===== src/rtl/fp_sqrt_issue_pkg.sv =====
// Shared FP constants for the fixed-latency FP unit wrappers.
//   FP32_W         - single-precision word width
//   FP32_QNAN      - canonical quiet NaN
//   FPSQRT_LATENCY - pipeline depth of the FPSqrt unit
//   fifo_ptr_w()   - pointer width of a power-of-two FIFO (one wrap bit)
package fp_sqrt_issue_pkg;

    localparam int              FP32_W         = 32;
    localparam logic [31:0]     FP32_QNAN      = 32'h7FC0_0000;
    localparam int              FPSQRT_LATENCY = 16;

    function automatic int fifo_ptr_w(input int depth);
        return $clog2(depth) + 1;
    endfunction

endpackage


===== src/rtl/fp_sqrt_issue_if.sv =====
// Request/response bundle of the FP square-root issue wrapper.
//   in_*    - tagged request from FP dispatch (valid/ready)
//   sqrt_a  - operand to the sqrt unit, sqrt_q - its result
//   out_*   - tagged response to the consumer (valid/ready)
//   busy    - any request in flight or buffered
// master = dispatch/consumer/unit side, slave = the wrapper.
interface fp_sqrt_issue_if #(
    parameter int TAG_W = 8
);
    import fp_sqrt_issue_pkg::*;

    logic              in_valid;
    logic              in_ready;
    logic [FP32_W-1:0] in_a;
    logic [TAG_W-1:0]  in_tag;
    logic [FP32_W-1:0] sqrt_a;
    logic [FP32_W-1:0] sqrt_q;
    logic              out_valid;
    logic              out_ready;
    logic [FP32_W-1:0] out_q;
    logic [TAG_W-1:0]  out_tag;
    logic              busy;

    modport master (
        output in_valid, in_a, in_tag, out_ready, sqrt_q,
        input  in_ready, sqrt_a, out_valid, out_q, out_tag, busy
    );

    modport slave (
        input  in_valid, in_a, in_tag, out_ready, sqrt_q,
        output in_ready, sqrt_a, out_valid, out_q, out_tag, busy
    );

endinterface


===== src/rtl/fp_resp_fifo.sv =====
// Show-ahead response FIFO shared by the fixed-latency FP unit wrappers.
//   clk, areset - clock, asynchronous active-low reset
//   wr_i/wdata_i - push (caller guarantees space)
//   rd_i         - pop of the head entry (ignored when empty)
//   rdata_o      - head entry, forced to zero when empty
//   empty_o      - no entry available
module fp_resp_fifo
    import fp_sqrt_issue_pkg::*;
#(
    parameter int WIDTH = 40,
    parameter int DEPTH = 32
) (
    input  logic             clk,
    input  logic             areset,
    input  logic             wr_i,
    input  logic [WIDTH-1:0] wdata_i,
    input  logic             rd_i,
    output logic [WIDTH-1:0] rdata_o,
    output logic             empty_o
);

    localparam int AW = $clog2(DEPTH);
    localparam int PW = fifo_ptr_w(DEPTH);

    logic [PW-1:0]    wptr_q, rptr_q;
    logic [WIDTH-1:0] mem_q [DEPTH];
    logic             full;

    // Extra pointer bit tells full from empty when the index bits match.
    assign empty_o = (wptr_q == rptr_q);
    assign full    = (wptr_q[AW-1:0] == rptr_q[AW-1:0]) && (wptr_q[AW] != rptr_q[AW]);
    assign rdata_o = empty_o ? '0 : mem_q[rptr_q[AW-1:0]];

    always_ff @(posedge clk or negedge areset) begin
        if (!areset) begin
            wptr_q <= '0;
            rptr_q <= '0;
        end else begin
            if (wr_i)
                wptr_q <= wptr_q + PW'(1);
            if (rd_i && !empty_o)
                rptr_q <= rptr_q + PW'(1);
        end
    end

    always_ff @(posedge clk) begin
        if (wr_i)
            mem_q[wptr_q[AW-1:0]] <= wdata_i;
    end

    // Upstream credit accounting must make this impossible.
    a_no_overflow: assert property (@(posedge clk) disable iff (!areset) !(wr_i && full))
        else $error("fp_resp_fifo: write while full");

endmodule


===== src/rtl/fp_sqrt_issue.sv =====
// Valid/ready issue wrapper around the non-stallable FPSqrt unit.
//   clk, areset - clock, asynchronous active-low reset
//   io (slave)  - request in, operand/result to the unit, response out, busy
// A request is issued only while a FIFO slot is reserved for its result
// (credit counter); a valid/tag shift register realigns the unit's output.
module fp_sqrt_issue
    import fp_sqrt_issue_pkg::*;
#(
    parameter int LATENCY    = FPSQRT_LATENCY,
    parameter int TAG_W      = 8,
    parameter int FIFO_DEPTH = 32
) (
    input  logic          clk,
    input  logic          areset,
    fp_sqrt_issue_if.slave io
);

    localparam int             CW      = $clog2(FIFO_DEPTH + 1);
    localparam logic [CW-1:0]  CREDITS = CW'(FIFO_DEPTH);

    logic [CW-1:0]                 cnt_q, cnt_d;
    logic                          in_ready_q;
    logic [LATENCY-1:0]            vld_sr_q;
    logic [LATENCY-1:0][TAG_W-1:0] tag_sr_q;
    logic                          issue, pop;
    logic                          fifo_empty;
    logic [FP32_W+TAG_W-1:0]       fifo_rdata;

    assign issue        = io.in_valid && in_ready_q;
    assign pop          = !fifo_empty && io.out_ready;
    assign io.in_ready  = in_ready_q;
    assign io.sqrt_a    = issue ? io.in_a : '0;
    assign io.out_valid = !fifo_empty;
    assign {io.out_q, io.out_tag} = fifo_rdata;
    assign io.busy      = (cnt_q != '0);

    // Credits cover both in-flight and buffered results.
    always_comb begin
        cnt_d = cnt_q;
        if (issue && !pop)
            cnt_d = cnt_q + CW'(1);
        else if (pop && !issue)
            cnt_d = cnt_q - CW'(1);
    end

    // in_ready is registered from the next credit count so it stays low
    // through reset and never depends on in_valid combinationally.
    always_ff @(posedge clk or negedge areset) begin
        if (!areset) begin
            cnt_q      <= '0;
            in_ready_q <= 1'b0;
            vld_sr_q   <= '0;
            tag_sr_q   <= '0;
        end else begin
            cnt_q      <= cnt_d;
            in_ready_q <= (cnt_d < CREDITS);
            vld_sr_q   <= {issue, vld_sr_q[LATENCY-1:1]};
            tag_sr_q   <= {(issue ? io.in_tag : TAG_W'(0)), tag_sr_q[LATENCY-1:1]};
        end
    end

    // Stage 0 lines up with the unit's result; anything else on sqrt_q is dropped.
    fp_resp_fifo #(
        .WIDTH (FP32_W + TAG_W),
        .DEPTH (FIFO_DEPTH)
    ) u_fifo (
        .clk     (clk),
        .areset  (areset),
        .wr_i    (vld_sr_q[0]),
        .wdata_i ({io.sqrt_q, tag_sr_q[0]}),
        .rd_i    (pop),
        .rdata_o (fifo_rdata),
        .empty_o (fifo_empty)
    );

endmodule


===== src/flat_wrapper.sv =====
// flat-port wrapper written by rule: the top's interface ports become plain ports
module fp_sqrt_issue_flat import fp_sqrt_issue_pkg::*;
#(
    parameter int LATENCY    = FPSQRT_LATENCY,
    parameter int TAG_W      = 8,
    parameter int FIFO_DEPTH = 32
)
  (clk, areset, io_in_valid, io_in_a, io_in_tag, io_out_ready, io_sqrt_q, io_in_ready, io_sqrt_a, io_out_valid, io_out_q, io_out_tag, io_busy);
  fp_sqrt_issue_if #(.TAG_W(TAG_W)) io_i ();
  input  logic clk;
  input  logic areset;
  input wire logic [$bits(io_i.in_valid)-1:0] io_in_valid;
  input wire logic [$bits(io_i.in_a)-1:0] io_in_a;
  input wire logic [$bits(io_i.in_tag)-1:0] io_in_tag;
  input wire logic [$bits(io_i.out_ready)-1:0] io_out_ready;
  input wire logic [$bits(io_i.sqrt_q)-1:0] io_sqrt_q;
  output wire logic [$bits(io_i.in_ready)-1:0] io_in_ready;
  output wire logic [$bits(io_i.sqrt_a)-1:0] io_sqrt_a;
  output wire logic [$bits(io_i.out_valid)-1:0] io_out_valid;
  output wire logic [$bits(io_i.out_q)-1:0] io_out_q;
  output wire logic [$bits(io_i.out_tag)-1:0] io_out_tag;
  output wire logic [$bits(io_i.busy)-1:0] io_busy;
  assign io_i.in_valid = io_in_valid;
  assign io_i.in_a = io_in_a;
  assign io_i.in_tag = io_in_tag;
  assign io_i.out_ready = io_out_ready;
  assign io_i.sqrt_q = io_sqrt_q;
  assign io_in_ready = io_i.in_ready;
  assign io_sqrt_a = io_i.sqrt_a;
  assign io_out_valid = io_i.out_valid;
  assign io_out_q = io_i.out_q;
  assign io_out_tag = io_i.out_tag;
  assign io_busy = io_i.busy;
  fp_sqrt_issue #(.LATENCY(LATENCY), .TAG_W(TAG_W), .FIFO_DEPTH(FIFO_DEPTH)) u_core (.clk(clk), .areset(areset), .io(io_i));
endmodule

===== config.mk =====
export PLATFORM = asap7
export DESIGN_NAME = fp_sqrt_issue_flat
export DESIGN_NICKNAME = d
export VERILOG_FILES = /design/src/rtl/fp_sqrt_issue_pkg.sv /design/src/rtl/fp_sqrt_issue_if.sv /design/src/rtl/fp_resp_fifo.sv /design/src/rtl/fp_sqrt_issue.sv /design/src/flat_wrapper.sv
export SDC_FILE = /design/constraint.sdc
export NUM_CORES = 1
export LEC_CHECK = 0
export ABC_AREA = 1
export BUFFER_PORTS_ARGS = -buffer_cell BUFx2_ASAP7_75t_R
export CAP_MARGIN = 40
export CORE_MARGIN = 1
export CORE_UTILIZATION = 55
export CORNER = BC
export DETAILED_ROUTE_END_ITERATION = 7
export GPL_TIMING_DRIVEN = 0
export PLACE_DENSITY = 0.75
export SETUP_SLACK_MARGIN = 5.0
export SLEW_MARGIN = 30
export SYNTH_ARGS = -nofsm -noshare
export SYNTH_HDL_FRONTEND = slang
export SYNTH_SLANG_ARGS = --single-unit
export TNS_END_PERCENT = 1

===== constraint.sdc =====
# times in ps, capacitances in fF
create_clock -name clk -period 270 [get_ports clk]
set_input_delay 40.5 -clock clk [delete_from_list [all_inputs] [get_ports clk]]
set_output_delay 40.5 -clock clk [all_outputs]
set_load 3 [all_outputs]

# Word level (Yosys, flattened, before mapping)
# Memory sizes are Yosys's and may differ from the RTL's.
# Index checks and enable logic that the tools add are counted.
dict set report classes {
  bitwise_logic 0
  n_eq_ne 1
  reduce_logical 9
  multipliers 0
  mux 7
  div_mod_pow 0
  magnitude_cmp 1
  shifts 0
  addsub 4
}
# operator n
set op_table {}
lappend op_table {{$mux W40} 1}
lappend op_table {{$mux W32} 1}
lappend op_table {{$add A6 B1 Y6 const B} 3}
lappend op_table {{$mux W6} 2}
lappend op_table {{$mux W8} 1}
lappend op_table {{$eq A6 B6 Y1} 1}
lappend op_table {{$lt A6 B6 Y1 const B} 1}
lappend op_table {{$reduce_bool A6 Y1} 1}
lappend op_table {{$sub A6 B1 Y6 const B} 1}
lappend op_table {{$logic_and A1 B1 Y1} 5}
lappend op_table {{$logic_not A1 Y1} 3}
lappend op_table {{$mux W1} 2}
dict set report word_totals {
  reg_bits 163
  ramBits 1280
  mem_bits_ro 0
  output_inout_bits 75
  latchBits 0
  n_memories 1
}
# memory words word_bits read_ports rd_clocked_by_memory_dff wr line
set mem_list {}
lappend mem_list {u_core.u_fifo.mem_q 32 40 1 0 1 fp_resp_fifo.sv:26} ;# logic [WIDTH-1:0] mem_q [DEPTH];

# Depth between registers and ports, before layout
# Gate-level depths: netlist (run 1).
dict set report logic_depth {
  ltp_word 7
  mapped_depth 10
  depth_no_buf 9
}

# Hierarchy
# Synthesis (run 1) repeated with hierarchy kept, for this count alone.
dict set report unflattened {
  hier_cells 7424
  area_unflattened_um2 974.571
}
# module seq_area_each_um2 cells_each area_each_um2 n_inst
set modules_own_cells {}
lappend modules_own_cells {fp_resp_fifo 377.797 7015 899.819 1}
lappend modules_own_cells {fp_sqrt_issue 57.241 409 74.752 1}

# Worst setup path after synthesis (run 1)
# OpenSTA, ideal clock, no wires.
dict set report synth_timing {
  path_kind {register to output}
  start {reg u_core.u_fifo.rptr_q[1]}
  end {out io_out_q[21]}
  slack_ps 31.9
  path_stages_with_launch 11
  arrival_time_ps 197.6
  cell_sequence {DFFASRHQNx1 BUFx3 NOR2x2 BUFx3 BUFx3 AOI21x1 OAI21x1 OAI21x1 NOR2x1 OAI21x1 NOR2x1}
}
dict set report synth_via {
  elab_chain_cells 2
}
# item line
set synth_lines {}
lappend synth_lines {{start: declaration} fp_resp_fifo.sv:25} ;# logic [PW-1:0] wptr_q, rptr_q;
lappend synth_lines {{start signal: assignment} fp_resp_fifo.sv:42} ;# rptr_q <= rptr_q + PW'(1);
lappend synth_lines {{$mem_v2 Z32 W40 or $eq A6 B6 Y1 (tied branches)} -}
lappend synth_lines {{$mux W40 (*)} fp_resp_fifo.sv:32} ;# assign rdata_o = empty_o ? '0 : mem_q[rptr_q[AW-1:0]];
lappend synth_lines {{end: declaration} flat_wrapper.sv:20} ;# output wire logic [$bits(io_i.out_q)-1:0] io_out_q;
# Mark *: on every way between the ends. The rest lies on a longest branch, timed or not.

# Final worst setup path (run 1)
dict set report layout_timing {
  start {reg u_core.u_fifo.rptr_q[0]}
  end {out io_out_q[18]}
}
# Same word-level chain as after synthesis.

==> metrics.md, run 1 <==
| Metric | Value |
|---|---|
| YS warnings | `1` |
| First-pass GRT wire length | `44700 um` |
| WHS | `4.48 ps` |
| Antenna Cells | `0` |
| Filler cells | `8946` |
| Wire length per cell | `4.09 um` |
| Die Footprint | `1930 um^2` |
| Dpl ws | `-53.9 ps` |
| Commonest cells in the synthesized netlist | `1280 x DFFHQNx1, 1001 x NOR2x1, 995 x AO21x1` |
| I/O pin cnt | `151` |
| CP max stage cell | `DFFASRHQNx1` |
| Detailed placement HPWL | `24300 um` |
| Placed Instances | `7974` |
| TritonCTS clock tree | `done` |
| Synth async-reset ratio | `11.3%` |
| Clock H-tree levels | `3` |
| Worst Max-Slew Pin Slew | `197 ps` |
| Rows | `154` |
| PortBufs | `143` |
| Clock buffer depth | `3` |
| Total GRT Usage | `20.1%` |
| Post-Syn Area per Cell | `0.133 um^2` |
| DR vias/cell | `8.94` |
| Unrepaired setup endpoints after global routing | `true` |
| Yosys top cell area share | `38.7%` |
| Synth Register Bits | `1443` |
| Tmin final | `392 ps` |
| Total clock sinks | `1443` |
| Post-Syn Area | `965 um^2` |
| Launch point of the worst reg-to-reg path | `u_core.u_fifo.wptr_q[2]$_DFFE_PN0P_` |
| Leak | `604 nW` |
| Post-synth top flop | `DFFHQNx1` |
| Synth top area cells | `DFFHQNx1 39%, NOR2x1 9.1%, AO21x1 9.0%` |
| Proportion of layout cells with a drive suffix above 1 | `22.9%` |
| Sequential cell area fraction in the yosys report | `45.1%` |
| Setup ws final | `-122 ps` |
| Die Wd | `43.9 um` |
| Failing checks | `negative setup slack` |
| CP startpoint | `u_core.u_fifo.rptr_q[0]$_DFFE_PN0P_` |
| CP max FO | `8` |
| Die Span Y | `43.9 um` |
| Top-count cell post-synth | `DFFHQNx1` |
| Final nets | `7881` |
| CP max stage delay | `43 ps` |
| Relative slew margins | `38.5%` |
| Status | `complete, but fails checks` |
| Drc violations | `0` |
| Largest net degree at the start of global routing | `68` |
| Worst Setup End Kind | `output port` |
| Required time worst endpoint | `230 ps` |
| Number of max-cap violations | `0` |
| Synth area leader | `DFFHQNx1` |
| Cts bufs inserted | `74` |
| Maximum vdd drop | `17.3 mV` |
| Clk slew on worst S/H paths | `17 ps` |
| Worst reg-to-reg setup slack | `-7 ps` |
| Vias after detailed routing | `73746` |
| Worst skew pair latency | `90 ps` |
| R2R cell count | `6` |
| FMAX | `2.55 GHz` |
| Most used cell, CP | `BUFx12f` |
| Final setup viols | `73` |
| Vias in the first global route | `61203` |
| Hold crit path type | `in2reg` |
| Final WL | `33700 um` |
| CP Cell Sequence | `BUFx6f > INVx6 > BUFx12f > BUFx12f > BUFx12f > BUFx12f > NAND2x2 > AOI211x1 > NOR2x1 > OAI21x1 > AOI21x1 > BUFx3` |
| R2r endpoint | `u_core.u_fifo.mem_q[14][2]$_DFFE_PP_` |
| Final hold violation count | `0` |
| Distinct cells, synth | `36` |
| P&R area growth vs syn | `8.53%` |
| Global route overflow | `0` |
| Tcrit/Tclk final | `145%` |
| Syn Inst Count | `7281` |
| Placer Congestion | `0.682` |
| CP arrival | `351 ps` |
| Final Max Slew Viols | `0` |
| Core area | `1740 um^2` |
| Worst Skew | `12.7 ps` |
| Layout Cells excl Fill | `8250` |
| CP Class | `reg2out` |
| Critical Path Start Type | `flip-flop` |
| PwrDens | `37600 nW/um^2` |
| Initial core utilization | `55.5%` |
| DRT iter0 DRCs | `1707` |
| Drt first pass iters | `6` |
| Crit path to | `io_out_q[18]` |
| Clk root buf | `BUFx8` |
| Remaining antenna violation count after routing | `0` |
==> cell families after synthesis <==
family / after synthesis / synth area share (%)
AOI/OAI and AO/OA: 2679 / 29.1
DFF: 1443 / 45.1
and+or+nand+nor: 1916 / 17.7
xor gates and xnor gates: 27 / 0.452
buffers and inverters: 1215 / 7.71
other: 1 / 0.00453
==> worst min-delay path by stage <==
stage | from | end | slack (ps) | depth (start not counted)
4_1_cts | io_in_tag[6] | u_core.tag_sr_q[126]$_DFF_PN0_ | 0.004 | 6
2_1_floorplan | areset | u_core.cnt_q[0]$_DFFE_PN0P_ | 24 | 0
3_3_place_gp | u_core.tag_sr_q[107]$_DFF_PN0_ | u_core.tag_sr_q[99]$_DFF_PN0_ | 31 | 1
3_5_place_dp | u_core.tag_sr_q[108]$_DFF_PN0_ | u_core.tag_sr_q[100]$_DFF_PN0_ | 31 | 1
5_1_grt | io_sqrt_q[7] | u_core.u_fifo.mem_q[31][15]$_DFFE_PP_ | 1 | 4
6_report | io_sqrt_q[7] | u_core.u_fifo.mem_q[31][15]$_DFFE_PP_ | 4 | 4
==> metal layers <==
| metal | track usage (%) | vias to the layer above | wire (um) |
|---|---|---|---|
| M1 | - | 24496 | - |
| M2 | 43.0 | 40636 | 10100 |
| M3 | 38.9 | 7572 | 15400 |
| M4 | 10.3 | 932 | 6430 |
| M5 | 6.55 | 85 | 1600 |
| M6 | 0.358 | 25 | 106 |
| M7 | 0.350 | - | 69 |
==> critical path: cells and delay by family (launching register included) <==
family          cells  cell delay, ps
compound gates      3              48
buf+inv             7             118
simple gates        2              29
flops               1              43
==> placed cells by master, fill, tap and decap left out, types with 72 or more instances in the layout <==
cell / count
OA21x2: 651
TIEHIx1: 163
AOI211x1: 75
NOR2x1: 997
DFFASRHQNx1: 163
BUFx16f: 72
AO21x1: 995
BUFx2: 660
AOI21x1: 385
NAND2x1: 749
BUFx3: 119
OAI21x1: 500
INVx1: 587
DFFHQNx1: 1280
==> flip-flops by register name, indices dropped and copies added, names as in the netlist <==
name                  flops
u_core.u_fifo.mem_q    1280
u_core.tag_sr_q         128
u_core.vld_sr_q          16
u_core.cnt_q              6
u_core.u_fifo.rptr_q      6
u_core.u_fifo.wptr_q      6
u_core.io.in_ready        1
==> where the power goes <==
group	switching, W	total [W]	internal, W
Sequential	0.00170	0.0138	0.0121
Clock	0.00301	0.00632	0.00331
Combinational	0.0116	0.0193	0.00770
Total	0.0163	0.0394	0.0231
==> through the flow <==
step / util (%) / setup TNS, ps / power, W / area (um^2)
2_1_floorplan: - / 0 / 0.0280 / 972
3_3_place_gp: 57.1 / -1746 / 0.0319 / 994
3_5_place_dp: 57.2 / -1759 / 0.0320 / 995
4_1_cts: 60.0 / -4735 / 0.0386 / 1040
5_1_grt: 60.2 / -4930 / 0.0398 / 1050
6_report: 60.2 / -4694 / 0.0394 / 1050
==> cell type report <==
class	instances	area, um^2	share of cell area [%]
clock buffers	118	31.5	3.00
tie cells	163	7.13	0.681
clock inverters	17	1.82	0.174
plain buffers	625	56.2	5.37
repair buffers	286	22.5	2.15
flip-flops and latches	1443	435	41.5
well taps	386	11.3	1.07
inverters	590	25.9	2.47
multi-input cells	4622	456	43.6
==> timing repair <==
item | 4_1_cts | 5_1_grt
setup buffers | 9 | 13
cloned | 2 | 0
hold endpoints to repair | 346 | 0
pin swaps | 29 | 21
resized for setup | 222 | 61
hold buffers | 117 | 0
setup endpoints to repair | 43 | 82
(Power assumes the default switching activity.)
==> run 2: changes to the inputs <==
clock period = 480 ps   (was 270 ps; I/O delays follow)
==> run 2 against run 1 <==
- non-clock buffer count down 116
- sequential share of layout area grew 0.72 points
- critical path depth fell by 5
- wire length decreased by 1.3%
- design area fell by 1.7%
- largest cell class unchanged
- core utilization is 1.0 points lower
- hold slack improved by 4.2 ps
- critical endpoint is now io_out_q[9]
- clock-buffer cell count did not move
- sequential cell count unchanged
- the run now ends clean
- die area unchanged
==> metrics.md, run 2 (same netlist as run 1, synthesis figures left out) <==
| Metric | Value |
|---|---|
| Clock H-tree levels | `3 (unchanged)` |
| CP max stage delay | `58 ps (was 43 ps)` |
| R2R cell count | `7 (was 6)` |
| Post-CTS Resized | `0 (was 222)` |
| Status | `complete, no violations (was complete, but fails checks)` |
| CP arrival | `385 ps (was 351 ps)` |
| Clock Power Share | `16.3% (was 16.0%)` |
| Hold crit path type | `in2reg (unchanged)` |
| Comb pwr share | `47.9% (was 48.9%)` |
| DR vias/cell | `9.00 (was 8.94)` |
| Initial core utilization | `55.5% (unchanged)` |
| Number of max-cap violations | `0 (unchanged)` |
| First-pass GRT wire length | `44100 um (was 44700 um)` |
| Part of the power in registers | `35.7% (was 35.0%)` |
| Multi-input logic area | `456 um^2 (about the same)` |
| Required time worst endpoint | `408 ps (was 230 ps)` |
| Maximum vdd drop | `11.3 mV (was 17.3 mV)` |
| PortBufs | `143 (unchanged)` |
| Final setup viols | `0 (was 73)` |
| Wire length per cell | `4.09 um (about the same)` |
| Most frequent cells in the layout | `1280 x DFFHQNx1, 1001 x NOR2x1, 995 x AO21x1 (was 1280 x DFFHQNx1, 997 x NOR2x1, 995 x AO21x1)` |
| Placer Congestion | `0.682 (unchanged)` |
| Routed wl M3 | `15200 um (was 15400 um)` |
| Largest net degree at the start of global routing | `68 (unchanged)` |
| Total GRT Usage | `19.9% (was 20.1%)` |
| Worst Skew | `11.2 ps (was 12.7 ps)` |
| R2r endpoint | `u_core.u_fifo.mem_q[9][4]$_DFFE_PP_ (was u_core.u_fifo.mem_q[14][2]$_DFFE_PP_)` |
| Number of flip-flops in the largest register | `1280 (unchanged)` |
| Die Footprint | `1930 um^2 (unchanged)` |
| CP max FO | `10 (was 8)` |
| Core area | `1740 um^2 (unchanged)` |
| FMAX | `2.19 GHz` |
| Most used cell, CP | `BUFx2 (was BUFx12f)` |
| Setup ws final | `23.4 ps (was -122 ps)` |
| Launch point of the worst reg-to-reg path | `u_core.u_fifo.wptr_q[0]$_DFFE_PN0P_ (was u_core.u_fifo.wptr_q[2]$_DFFE_PN0P_)` |
| Placed Instances | `7974 (unchanged)` |
| Layout Cells excl Fill | `8134 (was 8250)` |
| Clk slew on worst S/H paths | `21 ps (was 17 ps)` |
| Tot Pwr | `0.0217 W (was 0.0394 W)` |
| Die Span Y | `43.9 um (unchanged)` |
| Filler cells | `8970 (was 8946)` |
| Detailed placement HPWL | `24300 um (unchanged)` |
| Relative slew margins | `52.3% (was 38.5%)` |
| Drt first pass iters | `5 (was 6)` |
| Critical Path Start Type | `flip-flop (unchanged)` |
| WL M4 | `6360 um (was 6430 um)` |
| Tcrit/Tclk final | `95.1%` |
| Global route overflow | `0 (unchanged)` |
| Final Max Slew Viols | `0 (unchanged)` |
| Most common cell after layout, fill and taps aside | `DFFHQNx1 (unchanged)` |
| Cts bufs inserted | `74 (unchanged)` |
| Cts hold-fix bufs | `25 (was 117)` |
| Worst skew pair latency | `86 ps (was 90 ps)` |
| Placed cell areas | `995 um^2 (unchanged)` |
| Tmin final | `457 ps` |
| Internal power | `0.0127 W (was 0.0231 W)` |
| Total clock sinks | `1443 (unchanged)` |
| Worst Max-Slew Pin Slew | `153 ps (was 197 ps)` |
| Leak | `587 nW (was 604 nW)` |
| Remaining antenna violation count after routing | `0 (unchanged)` |
| Sw power | `0.00905 W (was 0.0163 W)` |
| Crit path to | `io_out_q[9] (was io_out_q[18])` |
| Final setup TNS | `0 ps (was -4694 ps)` |
| I/O pin cnt | `151 (unchanged)` |
| Dpl ws | `125 ps (was -53.9 ps)` |
| PwrDens | `21100 nW/um^2 (was 37600 nW/um^2)` |
| CP startpoint | `u_core.u_fifo.wptr_q[2]$_DFFE_PN0P_ (was u_core.u_fifo.rptr_q[0]$_DFFE_PN0P_)` |
| Worst reg-to-reg setup slack | `204 ps (was -7 ps)` |
| Final WL | `33300 um (was 33700 um)` |
| Switching Fraction | `41.7% (was 41.4%)` |
| CP max stage cell | `DFFASRHQNx1 (unchanged)` |
| Vias after detailed routing | `73194 (was 73746)` |
| Post-CTS setup buffers | `0 (was 9)` |
| TritonCTS clock tree | `done (unchanged)` |
| Die Wd | `43.9 um (unchanged)` |
| CP Class | `reg2out (unchanged)` |
| DRT iter0 DRCs | `1642 (was 1707)` |
| Design Area, Final | `1030 um^2 (was 1050 um^2)` |
| Worst Setup End Kind | `output port (unchanged)` |
| Clk root buf | `BUFx8 (unchanged)` |
| Drc violations | `0 (unchanged)` |
| Proportion of layout cells with a drive suffix above 1 | `21.6% (was 22.9%)` |
| Final hold violation count | `0 (unchanged)` |
| P&R area growth vs syn | `6.69% (was 8.53%)` |
| Clock buffer depth | `3 (unchanged)` |
| Sequential cell area | `435 um^2 (unchanged)` |
| Rows | `154 (unchanged)` |
| Unrepaired setup endpoints after global routing | `false (was true)` |
| Final nets | `7765 (was 7881)` |
| WL M2 | `9980 um (was 10100 um)` |
| CP Cell Sequence | `XOR2x2 > NOR2x2 > NAND3x1 > BUFx2 > OAI21x1 > NOR2x1 > BUFx2 (was BUFx6f > INVx6 > BUFx12f > BUFx12f > BUFx12f > BUFx12f > NAND2x2 > AOI211x1 > NOR2x1 > OAI21x1 > AOI21x1 > BUFx3)` |
| Antenna Cells | `0 (unchanged)` |
| Vias in the first global route | `60489 (was 61203)` |
[run 2: area by class of cell]
cell class	instances	share of cell area, %
tie	163	0.692
multi-input combinational	4622	44.3
sequential	1443	42.2
clock inverter	17	0.177
tap	386	1.09
timing repair buffer	170	1.26
buffer	625	4.72
inverter	590	2.51
clock buffer	118	3.06
[run 2: per-stage QoR]
stage | hold WS (ps) | utilization [%]
2_1_floorplan | 30.8 | -
3_3_place_gp | 31.1 | 57.1
3_5_place_dp | 31.1 | 57.2
4_1_cts | 1.17 | 59.2
5_1_grt | 2.28 | 59.2
6_report | 8.71 | 59.2
[run 2: power by group through the flow]
stage               Sequential [W]  Clock [W]  Combinational, W
floorplan                  0.00781          0           0.00795
global placement           0.00790          0            0.0100
detailed placement         0.00791          0            0.0101
CTS                        0.00776    0.00351            0.0101
global route               0.00782    0.00362            0.0105
finish                     0.00776    0.00355            0.0104
[run 2: per-layer routing]
metal  vias to the layer above  share of wire, %  track usage (%)
M7                           -              0.19            0.310
M6                          14              0.41            0.463
M1                       24264                 -                -
M4                        1002                19             10.3
M5                          73               4.5             5.68
M2                       40350                30             42.6
M3                        7491                46             38.8
[run 2: worst min path at each step]
stage                                        start                                     to  slack [ps]  cells past startpoint
finish                                io_sqrt_q[4]  u_core.u_fifo.mem_q[31][12]$_DFFE_PP_           9                      2
global route                          io_sqrt_q[4]  u_core.u_fifo.mem_q[31][12]$_DFFE_PP_           2                      2
detailed placement  u_core.tag_sr_q[108]$_DFF_PN0_         u_core.tag_sr_q[100]$_DFF_PN0_          31                      1
floorplan             u_core.tag_sr_q[8]$_DFF_PN0_           u_core.tag_sr_q[0]$_DFF_PN0_          31                      1
global placement    u_core.tag_sr_q[107]$_DFF_PN0_          u_core.tag_sr_q[99]$_DFF_PN0_          31                      1
CTS                                   io_sqrt_q[9]  u_core.u_fifo.mem_q[31][17]$_DFFE_PP_           1                      2
[run 2: worst max-delay path, delay by kind of cell, from the launching register on]
kind                   cells  cell delay (ps)
buffers and inverters      2               70
flip-flops                 1               58
AND/OR/NAND/NOR            3               78
XOR/XNOR                   1               33
AO/OA/AOI/OAI              1               29
==> run 3: changes to the inputs <==
GPL_TIMING_DRIVEN = default   (was 0)
==> run 3 against run 2 <==
- first-iteration DRC count shrank 28%
- cell count shrank 5.4%
- clock skew shrank 0.64 ps
- hold slack gained 7.4 ps
- wire length shrank 32%
- design area shrank 2.3%
- register-to-register slack lost 76 ps
- combinational power shrank 9.9%
- sequential share of layout area grew 1.0 points
- largest power group unchanged
==> metrics.md, run 3 (same netlist as run 1, synthesis figures left out) <==
| Metric | Value |
|---|---|
| DRT iter0 DRCs | `1184 (was 1642)` |
| PortBufs | `150 (was 143)` |
| WL M4 | `2680 um (was 6360 um)` |
| Die Span Y | `43.9 um (unchanged)` |
| Drc violations | `0 (unchanged)` |
| Relative slew margins | `33.6% (was 52.3%)` |
| Hold crit path type | `in2async (was in2reg)` |
| Tmin final | `470 ps (was 457 ps)` |
| CP Cell Sequence | `BUFx6f > BUFx16f > BUFx16f > AOI21x1 > OAI21x1 > OAI21x1 > NOR2x1 > OAI21x1 > AOI21x1 > BUFx2 (was XOR2x2 > NOR2x2 > NAND3x1 > BUFx2 > OAI21x1 > NOR2x1 > BUFx2)` |
| Placer Congestion | `0.558 (was 0.682)` |
| Routed wl M3 | `11100 um (was 15200 um)` |
| Final WL | `22500 um (was 33300 um)` |
| Rows | `154 (unchanged)` |
| Vias after detailed routing | `63839 (was 73194)` |
| Final nets | `7321 (was 7765)` |
| Final setup viols | `0 (unchanged)` |
| Die Wd | `43.9 um (unchanged)` |
| Placed Instances | `7516 (was 7974)` |
| Most used cell, CP | `OAI21x1 (was BUFx2)` |
| Proportion of layout cells with a drive suffix above 1 | `17.2% (was 21.6%)` |
| TritonCTS clock tree | `done (unchanged)` |
| Number of max-cap violations | `0 (unchanged)` |
| Wire length per cell | `2.93 um (was 4.09 um)` |
| Setup ws final | `10.3 ps (was 23.4 ps)` |
| Global route overflow | `0 (unchanged)` |
| CP arrival | `398 ps (was 385 ps)` |
| P&R area growth vs syn | `4.20% (was 6.69%)` |
| Worst Max-Slew Pin Slew | `213 ps (was 153 ps)` |
| Vias in the first global route | `55724 (was 60489)` |
| Worst reg-to-reg setup slack | `129 ps (was 204 ps)` |
| Dpl ws | `60.9 ps (was 125 ps)` |
| Clock H-tree levels | `3 (unchanged)` |
| Antenna Cells | `0 (unchanged)` |
| Total clock sinks | `1443 (unchanged)` |
| Placed cell areas | `969 um^2 (was 995 um^2)` |
| Worst Skew | `10.6 ps (was 11.2 ps)` |
| Die Footprint | `1930 um^2 (unchanged)` |
| Required time worst endpoint | `408 ps (about the same)` |
| Tcrit/Tclk final | `97.9% (was 95.1%)` |
| Number of flip-flops in the largest register | `1280 (unchanged)` |
| CP max stage cell | `DFFASRHQNx1 (unchanged)` |
| Design Area, Final | `1010 um^2 (was 1030 um^2)` |
| Critical Path Start Type | `flip-flop (unchanged)` |
| Final Max Slew Viols | `0 (unchanged)` |
| Clock buffer depth | `3 (unchanged)` |
| Most common cell after layout, fill and taps aside | `DFFHQNx1 (unchanged)` |
| Worst skew pair latency | `86 ps (about the same)` |
| Status | `complete, no violations (unchanged)` |
| WL M2 | `8160 um (was 9980 um)` |
| PwrDens | `20300 nW/um^2 (was 21100 nW/um^2)` |
| Most frequent cells in the layout | `1280 x DFFHQNx1, 1001 x NOR2x1, 995 x AO21x1 (unchanged)` |
| CP Class | `reg2out (unchanged)` |
| Leak | `573 nW (was 587 nW)` |
| Clk root buf | `BUFx8 (unchanged)` |
| Largest net degree at the start of global routing | `144 (was 68)` |
| DR vias/cell | `8.30 (was 9.00)` |
| CP max stage delay | `53 ps (was 58 ps)` |
| CP max FO | `42 (was 10)` |
| R2R cell count | `6 (was 7)` |
| First-pass GRT wire length | `33200 um (was 44100 um)` |
| Layout Cells excl Fill | `7691 (was 8134)` |
| Remaining antenna violation count after routing | `0 (unchanged)` |
| Initial core utilization | `55.5% (unchanged)` |
| Final setup TNS | `0 ps (unchanged)` |
| Final hold violation count | `0 (unchanged)` |
| Drt first pass iters | `6 (was 5)` |
| FMAX | `2.13 GHz (was 2.19 GHz)` |
| Unrepaired setup endpoints after global routing | `true (was false)` |
| Clk slew on worst S/H paths | `14 ps (was 21 ps)` |
| Worst Setup End Kind | `output port (unchanged)` |
| Cts bufs inserted | `74 (unchanged)` |
| Core area | `1740 um^2 (unchanged)` |
| Total GRT Usage | `13.7% (was 19.9%)` |
| Maximum vdd drop | `9.74 mV (was 11.3 mV)` |
| I/O pin cnt | `151 (unchanged)` |
| Detailed placement HPWL | `13000 um (was 24300 um)` |
run 3: changes by cell type in the layout (fill, tap and decap cells not counted), moves of 4 or more:
cell / delta
BUFx12: -5
BUFx16f: +11
BUFx2: -477
BUFx3: -7
BUFx4: -15
BUFx4f: -7
BUFx5: -6
BUFx6f: +51
INVx3: +8
INVx5: +4
NAND2x1: -23
NAND2x2: +23
run 3: timing repair:
item / 4_1_cts / 5_1_grt
hold buffers: 19 / 0
resized for setup: 5 / 4
endpoints found under the setup margin: 33 / 26
pin swaps: 0 / 1
endpoints found under the hold margin: 27 / 0
cloned: 0 / 0
setup buffers: 3 / 13
run 3: power breakdown:
part	switching [W]	leakage (nW)	internal (W)
sequential	0.000944	216	0.00681
clock	0.00166	30.0	0.00169
combinational	0.00533	327	0.00404
total	0.00793	573	0.0125
run 3: final cells by class:
class | count | area (um^2)
fill | 8594 | 734
inverter | 590 | 26.2
sequential | 1443 | 435
tap | 386 | 11.3
clock inverter | 24 | 3.46
timing repair buffer | 351 | 37.1
multi-input combinational | 4622 | 457
tie | 163 | 7.13
clock buffer | 112 | 28.4
run 3: through the flow:
| stage | utilization [%] | hold WS (ps) | power [W] |
|---|---|---|---|
| 6_report | 57.8 | 16.1 | 0.0205 |
| 5_1_grt | 57.8 | 10.4 | 0.0210 |
| 4_1_cts | 57.7 | 5.06 | 0.0204 |
| 3_5_place_dp | 55.7 | 31.1 | 0.0171 |
| 3_3_place_gp | 55.5 | 30.9 | 0.0170 |
| 2_1_floorplan | - | 30.8 | 0.0158 |
run 3: worst paths after layout:
| path | start | end |
|---|---|---|
| min | areset | u_core.tag_sr_q[94]$_DFF_PN0_ |
| max in group asynchronous | areset | u_core.u_fifo.wptr_q[4]$_DFFE_PN0P_ |
| min in group clk | io_in_tag[2] | u_core.tag_sr_q[122]$_DFF_PN0_ |
| max | u_core.u_fifo.rptr_q[2]$_DFFE_PN0P_ | io_out_q[30] |
| max reg2reg | u_core.u_fifo.wptr_q[1]$_DFFE_PN0P_ | u_core.u_fifo.mem_q[30][10]$_DFFE_PP_ |
| min reg2reg | u_core.tag_sr_q[85]$_DFF_PN0_ | u_core.tag_sr_q[77]$_DFF_PN0_ |
run 3: layer usage:
metal / global-route usage, % / share of wire (%)
M3: 28.6 / 49
M4: 2.56 / 12
M7: 0 / 0
M2: 33.2 / 36
M5: 2.25 / 2.4
M6: 0 / 0.013
run 3: critical path: cells and delay by family (launching register included):
family          cells  cell delay (ps)
buf+inv             4               94
compound gates      5               80
flops               1               52
simple gates        1               17
